File: src/rtl/sprite_line_loader.sv
// sprite_line_loader: per-scanline sprite scheduler.
// During hblank it clears the sprite shift-stage chain, walks the attribute
// table, fetches one pattern row for every sprite that intersects the current
// line and shifts attributes plus pattern into the chain, lowest index first.
module sprite_line_loader #(
  parameter int SPRITES = 32,
  parameter int SLOTS   = 8
) (
  input  logic                       clk,
  input  logic                       rst,
  input  logic                       line_start,
  input  logic [7:0]                 line,
  output logic                       attr_rd,
  output logic [$clog2(SPRITES)-1:0] attr_addr,
  input  logic [47:0]                attr_data,
  output logic                       pat_req,
  output logic [9:0]                 pat_addr,
  input  logic                       pat_ack,
  input  logic [31:0]                pat_data,
  output logic                       clr,
  output logic                       shift,
  output logic [8:0]                 posX,
  output logic [3:0]                 sclX,
  output logic                       swpX,
  output logic [4:0]                 bcolor1,
  output logic [4:0]                 bcolor2,
  output logic [4:0]                 bcolor3,
  output logic [4:0]                 bcolor4,
  output logic [31:0]                colors,
  output logic                       busy,
  output logic                       done,
  output logic                       overflow,
  output logic                       missed
);

  localparam int IW = $clog2(SPRITES);
  localparam int CW = $clog2(SLOTS + 1);

  typedef enum logic [2:0] {
    IDLE, CLEAR, READ, CHECK, FETCH, PUSH, FIN
  } state_t;

  // Attribute fields that travel with the pattern row into the chain.
  typedef struct packed {
    logic [8:0] posx;
    logic [3:0] sclx;
    logic       swpx;
    logic [4:0] bc1;
    logic [4:0] bc2;
    logic [4:0] bc3;
    logic [4:0] bc4;
  } attr_t;

  state_t        state;
  logic [7:0]    line_q;
  logic [IW-1:0] index;
  logic [CW-1:0] count;
  attr_t         attr_q;

  // Attribute word decode, only meaningful in CHECK (memory returns data
  // the cycle after attr_rd).
  logic [7:0] spr_y;
  logic [7:0] dy;
  logic       hit;
  logic       last;
  logic       slot_free;

  assign spr_y     = attr_data[47:40];
  // 8-bit wrap lets sprites straddle line 255 -> 0.
  assign dy        = line_q - spr_y;
  assign hit       = (dy[7:4] == 4'd0);
  assign last      = (index == IW'(SPRITES - 1));
  assign slot_free = (count < CW'(SLOTS));

  // Scan FSM; every output is registered and set on the transition into the
  // state that owns it.
  always_ff @(posedge clk or posedge rst) begin
    if (rst) begin
      state     <= IDLE;
      line_q    <= '0;
      index     <= '0;
      count     <= '0;
      attr_q    <= '0;
      attr_rd   <= 1'b0;
      attr_addr <= '0;
      pat_req   <= 1'b0;
      pat_addr  <= '0;
      clr       <= 1'b0;
      shift     <= 1'b0;
      posX      <= '0;
      sclX      <= '0;
      swpX      <= 1'b0;
      bcolor1   <= '0;
      bcolor2   <= '0;
      bcolor3   <= '0;
      bcolor4   <= '0;
      colors    <= '0;
      busy      <= 1'b0;
      done      <= 1'b0;
      overflow  <= 1'b0;
      missed    <= 1'b0;
    end else begin
      // single-cycle strobes default low
      attr_rd <= 1'b0;
      clr     <= 1'b0;
      shift   <= 1'b0;
      done    <= 1'b0;
      // a line_start during a scan is dropped but reported
      missed  <= line_start && (state != IDLE);

      case (state)
        IDLE: begin
          if (line_start) begin
            line_q   <= line;
            index    <= '0;
            count    <= '0;
            overflow <= 1'b0;
            clr      <= 1'b1;
            busy     <= 1'b1;
            state    <= CLEAR;
          end
        end

        CLEAR: begin
          attr_rd   <= 1'b1;
          attr_addr <= index;
          state     <= READ;
        end

        READ: begin
          state <= CHECK;
        end

        CHECK: begin
          if (hit) begin
            if (slot_free) begin
              pat_req  <= 1'b1;
              pat_addr <= {attr_data[5:0], dy[3:0]};
              attr_q   <= attr_data[39:6];
              state    <= FETCH;
            end else begin
              // chain full: stop scanning, flag the line
              overflow <= 1'b1;
              done     <= 1'b1;
              state    <= FIN;
            end
          end else if (last) begin
            done  <= 1'b1;
            state <= FIN;
          end else begin
            index     <= index + 1'b1;
            attr_rd   <= 1'b1;
            attr_addr <= index + 1'b1;
            state     <= READ;
          end
        end

        FETCH: begin
          // request stays up with a stable address until the ack
          if (pat_ack) begin
            pat_req <= 1'b0;
            shift   <= 1'b1;
            colors  <= pat_data;
            posX    <= attr_q.posx;
            sclX    <= attr_q.sclx;
            swpX    <= attr_q.swpx;
            bcolor1 <= attr_q.bc1;
            bcolor2 <= attr_q.bc2;
            bcolor3 <= attr_q.bc3;
            bcolor4 <= attr_q.bc4;
            count   <= count + 1'b1;
            state   <= PUSH;
          end
        end

        PUSH: begin
          if (last) begin
            done  <= 1'b1;
            state <= FIN;
          end else begin
            index     <= index + 1'b1;
            attr_rd   <= 1'b1;
            attr_addr <= index + 1'b1;
            state     <= READ;
          end
        end

        FIN: begin
          busy  <= 1'b0;
          state <= IDLE;
        end

        default: begin
          pat_req <= 1'b0;
          busy    <= 1'b0;
          state   <= IDLE;
        end
      endcase
    end
  end

endmodule
File: config.mk
export PLATFORM = ihp-sg13g2
export DESIGN_NAME = sprite_line_loader
export DESIGN_NICKNAME = d
export VERILOG_FILES = /design/src/rtl/sprite_line_loader.sv
export SDC_FILE = /design/constraint.sdc
export NUM_CORES = 1
export LEC_CHECK = 0
export BUFFER_PORTS_ARGS = -buffer_cell sg13g2_buf_2
export CAP_MARGIN = 20
export CORE_MARGIN = 24
export CORE_UTILIZATION = 53
export DETAILED_ROUTE_END_ITERATION = 6
export HOLD_SLACK_MARGIN = 0.02
export PLACE_DENSITY_LB_ADDON = 0.1
export RECOVER_POWER = 100
export SLEW_MARGIN = 20
export SYNTH_ARGS = -nofsm -noshare
export SYNTH_HDL_FRONTEND = slang
export SYNTH_SLANG_ARGS = --single-unit
File: constraint.sdc
create_clock -name clk -period 4.3 [get_ports clk]
set_clock_uncertainty 0.15 [all_clocks]
set_input_delay 0.86 -clock clk [delete_from_list [all_inputs] [get_ports clk]]
set_output_delay 0.86 -clock clk [all_outputs]
set_load 0.05 [all_outputs]
### Word-level counts from Yosys, hierarchy flattened

Cells that the tools add are included.

* flip-flop bits (word level): 143
* input port bits: 92
* output and inout bits: 89

* bitwise operators: 2
* equal/unequal tests: 13
* $add $sub $neg: 3
* reduce and logical (&&, ||, !) cells: 20
* muxes and demuxes: 37
* magnitude comparators: 1

Operator list (number)
* 5-bit case mux with 3 select lines: 2
* 5-bit two-way mux: 5
* 3-bit case mux with 6 select lines: 1
* 1-bit two-way mux: 16
* 3-bit two-way mux: 4
* 2-bit != test (second input constant): 6
* 2-bit AND reduction: 5
* 5-bit OR reduction: 2
* 3-bit equality test (second input constant): 3
* 3-bit AND reduction: 3
* 3-bit nonzero test: 3
* 4-bit two-way mux: 2
* 4-bit case mux with 2 select lines: 1
* 4-bit AND reduction: 2
* 8-bit subtractor: 1
* 3-bit by 2-bit equality test with 1-bit output (second input constant): 2
* 1-bit case mux with 2 select lines: 3
* 1-bit case mux with 3 select lines: 2
* 5-bit by 1-bit adder with 5-bit output (second input constant): 1
* 5-bit equality test (second input constant): 1
* 4-bit by 1-bit adder with 4-bit output (second input constant): 1
* 4-bit logical NOT: 1
* 4-bit less-than comparator (second input constant): 1
* 2-bit nonzero test: 2
* other kinds (5): 6

### Depth between registers and ports, before layout

* depth in word-level cells: 4
* gate-level depth with buffers: 10
* mapped depth without buffers: 8

### Worst setup path after synthesis

Ideal clock, no wire load.

* path type: input to register
* start: input attr_data[41]
* end: register pat_addr[0]
* slack: 2.016 ns
* data required time: 4.027 ns
* arrival time: 2.011 ns
* cell stages on the path: 10
* cells stage by stage: nand2b_2 -> a221oi_1 -> o21ai_1 -> buf_4 -> and4_2 -> nor3_2 -> or4_2 -> buf_16 -> buf_16 -> mux2_1

* longest elaborated chain between the ends: 3

Ends and longest elaborated chain
* start, declared: line 15 `input logic [47:0] attr_data,`
* 8-bit subtractor: line 70 `assign dy = line_q - spr_y;`
* 4-bit logical NOT: line 71 `assign hit = (dy[7:4] == 4'd0);`
* 3-bit AND reduction (no line)
* end signal, assigned: line 138 `pat_addr <= {attr_data[5:0], dy[3:0]};`
* end, declared: line 17 `output logic [9:0] pat_addr,`

Every way passes these cells.
A chain may end at the register's enable or synchronous reset.

### Worst setup path after layout

* start: input attr_data[41]
* end: register attr_q[1] in the netlist's numbering

* longest elaborated chain between the ends: 3

Ends and longest elaborated chain
* 8-bit subtractor: line 70
* 4-bit logical NOT: line 71
* 3-bit AND reduction (no line)
* end signal, assigned: line 139 `attr_q <= attr_data[39:6];`
* end, declared: line 58 `attr_t attr_q;`

Every way passes these cells.

==> metrics.md <==
| Metric | Value |
|---|---|
| Prevailing post-synth register cell | `dfrbpq_1` |
| Hold_ws | `approximately 0.14 ns` |
| Die Footprint | `between 30000 and 40000 µm²` |
| DR WL/cell | `~31 µm` |
| Critical path endpoint category | `flip-flop` |
| PD cells | `between 400 and 500 nW/µm²` |
| Total length of routed wires | `22500 µm` |
| Syn_area_per_cell | `24.8 µm²` |
| Crit path arrival time | `about 3 ns` |
| Worst slew pin tran | `0.499 ns` |
| TritonRoute pass-1 iters | `4` |
| Diodes inserted | `0` |
| Leakage power | `~490 nW` |
| Total Nets Final | `798` |
| Cells after Synth | `452` |
| Top-Level Pins | `181` |
| Starting density of the core | `a little under three fifths` |
| Core ar. | `between 20000 and 25000 µm²` |
| Die H | `around 190 µm` |
| HPWL Detailed | `around 18000 µm` |
| Row count | `37` |
| Worst-path cell chain | `buf_2, nand2b_2, a221oi_1, o21ai_1, and4_2, nor3_1, or4_1, buf_1, buf_1, mux2_1` |
| Initial antenna violation count | `0` |
| Max_cap viols | `0` |
| Fmax | `approximately 0.34 GHz` |
| Minimum clock period | `around 2.9 ns` |
| Vias | `4268` |
| Critical path class | `in -> reg` |
| Register area share after synthesis | `62.6%` |
| Min-Delay Path Class | `reg -> reg` |
| Post-CTS sizing | `0` |
| Num CTS Buffers | `49` |
| Share of cells above drive strength 1 | `about a fifth` |
| Pin count of the biggest net entering global routing | `17` |
| Vias per inst | `~6` |
| Initial DRC count | `270` |
| Post-Syn Area | `between 10000 and 15000 µm²` |
| Failing checks | `max-fanout violations` |
| Gr ovfl total | `0` |
| Post-CTS setup buffers | `0` |
| Critical path's slowest cell | `nor3_1` |
| Post-route ant nets | `0` |
| Root Driver | `buf_8` |
| Max-fanout violation count | `1` |
| Pins over their slew limit | `0` |
| Fin util | `between 70% and 80%` |
| Remaining DRCs | `0` |
| Status | `complete, but fails checks` |
| CTS tree | `done` |
| RSZ-0062 raised after global routing | `no` |
| Final Hold Viols | `0` |
| Worst skew pair latency | `~0.36 ns` |
| Hold-fix buffers, CTS | `0` |
| Worst-path maximum fanout | `8` |
| Clk slew on worst S/H paths | `roughly 0.03 ns` |
| Max stage delay on crit path | `between 0.4 and 0.5 ns` |
| Fin crit share | `68.5%` |
| Worst reg-to-reg setup slack | `between 1.5 and 2 ns` |
| # port buffers | `180` |
| Area grow syn2layout | `26.9%` |
| Crit-path most repeated cell | `buf_1` |
| Clock buffer depth | `3` |
| Required @ worst endpoint | `about 4.4 ns` |
| Routability cong. | `approximately 0.54` |
| GRT Util Overall | `8.10%` |
| Setup TNS | `0 ns` |
| Cell variety after synth | `36` |
| Tap cells | `0` |
| Vias in the first global route | `around 4700` |
| H-tree levels | `5` |
| Peak supply drop | `5.95 mV` |
| First-pass GRT wire length | `34100 µm` |
| Syn nets | `between 500 and 600` |
| YS warnings | `1` |
| CP startpoint kind | `input port` |
| Final setup vio count | `0` |
| CTS sink count | `~140` |
| DIE WIDTH | `about 190 µm` |
| Yosys reg bits | `about 140` |
| Slew HR | `between 80% and 90%` |
cell usage in the layout, fill, tap and decap left out, types with 11 or more instances in the layout:
| cell | instances |
|---|---|
| buf_1 | 137 |
| nand3_1 | 11 |
| nor2_1 | 14 |
| buf_8 | 33 |
| nand2_1 | 14 |
| buf_16 | 16 |
| a21oi_1 | 12 |
| buf_2 | 88 |
| dfrbpq_1 | 143 |
| mux2_1 | 122 |
| inv_1 | 32 |
| o21ai_1 | 22 |
cell usage after synthesis (4+ instances only):
| cell | count | area, µm² |
|---|---|---|
| dfrbpq_1 | 143 | 7010 |
| mux2_1 | 122 | 2210 |
| o21ai_1 | 22 | 200 |
| inv_1 | 17 | 92.5 |
| buf_1 | 15 | 109 |
| nand2_1 | 14 | 102 |
| nor2_1 | 14 | 102 |
| a21oi_1 | 12 | 109 |
| nand3_1 | 11 | 99.8 |
| nand2b_1 | 10 | 90.7 |
| xnor2_1 | 10 | 145 |
| a22oi_1 | 7 | 75.9 |
| a21o_1 | 6 | 76.2 |
| buf_16 | 5 | 227 |
| nor3_1 | 5 | 45.4 |
| nand2b_2 | 4 | 58.1 |
| nand4_1 | 4 | 43.5 |
| nor2b_1 | 4 | 36.3 |
| xor2_1 | 4 | 58.1 |
power breakdown:
part	switching (mW)	total [mW]	internal, mW
combinational	0.943	1.51	0.563
sequential	0.184	2.74	2.55
clock	0.470	1.58	1.11
registers in the layout, summed over array words and instances (netlist names), 3 cells and up:
| name | cells |
|---|---|
| state | 3 |
| posX | 9 |
| index | 5 |
| bcolor2 | 5 |
| bcolor1 | 5 |
| count | 4 |
| attr_q | 34 |
| colors | 32 |
| line_q | 8 |
| pat_addr | 10 |
| bcolor4 | 5 |
| attr_addr | 5 |
| bcolor3 | 5 |
| sclX | 4 |
per-layer routing:
metal	global-route usage, %	vias to the layer above	wire length [µm]
Metal4	0	0	186
Metal3	12.9	43	10100
Metal2	20.3	1998	12200
Metal5	0	-	0
Metal1	-	2227	-
cells by family (layout without fill, tap and decap cells):
| kind of cell | count (synthesis) | after routing | share of synthesized area, % |
|---|---|---|---|
| compound gates | 50 | 50 | 4.50 |
| mux | 123 | 123 | 20.0 |
| flops | 143 | 143 | 62.6 |
| buf+inv | 39 | 306 | 4.04 |
| simple gates | 83 | 83 | 7.09 |
| xor+xnor | 14 | 14 | 1.82 |
worst max-delay path: cells and delay by family:
| kind | cells | cell delay (ns) |
|---|---|---|
| muxes | 1 | 0.22 |
| buffers and inverters | 3 | 0.54 |
| AOI/OAI and AO/OA | 2 | 0.45 |
| and+or+nand+nor | 4 | 0.97 |
area by class of cell:
| class | count | area [µm²] |
|---|---|---|
| clock inverters | 15 | 81.6 |
| inverters | 17 | 92.5 |
| repair buffers | 225 | 1790 |
| multi-input cells | 270 | 3720 |
| clock buffers | 49 | 1500 |
| flip-flops and latches | 143 | 7010 |
| fillers | 924 | 6070 |
path summary, 6_finish.rpt:
path	from	end	cells past startpoint
min reg2reg	state[0]	state[0]	1
max reg2reg	line_q[1]	attr_q[1]	9
min in group asynchronous	rst	attr_q[4]	2
min	state[0]	state[0]	1
max in group asynchronous	rst	index[1]	6
max	attr_data[41]	attr_q[1]	10
metrics by stage:
| step | cell area [µm²] | power [mW] | setup WS (ns) | cells |
|---|---|---|---|---|
| floorplan | 11200 | 3.95 | 0.643 | 452 |
| global placement | 12800 | 4.31 | 1.35 | 655 |
| detailed placement | 12800 | 4.34 | 1.28 | 655 |
| CTS | 14400 | 5.94 | 1.67 | 719 |
| global route | 14200 | 6.07 | 1.18 | 719 |
| finish | 14200 | 5.83 | 1.35 | 719 |
(Power assumes the default switching activity.)
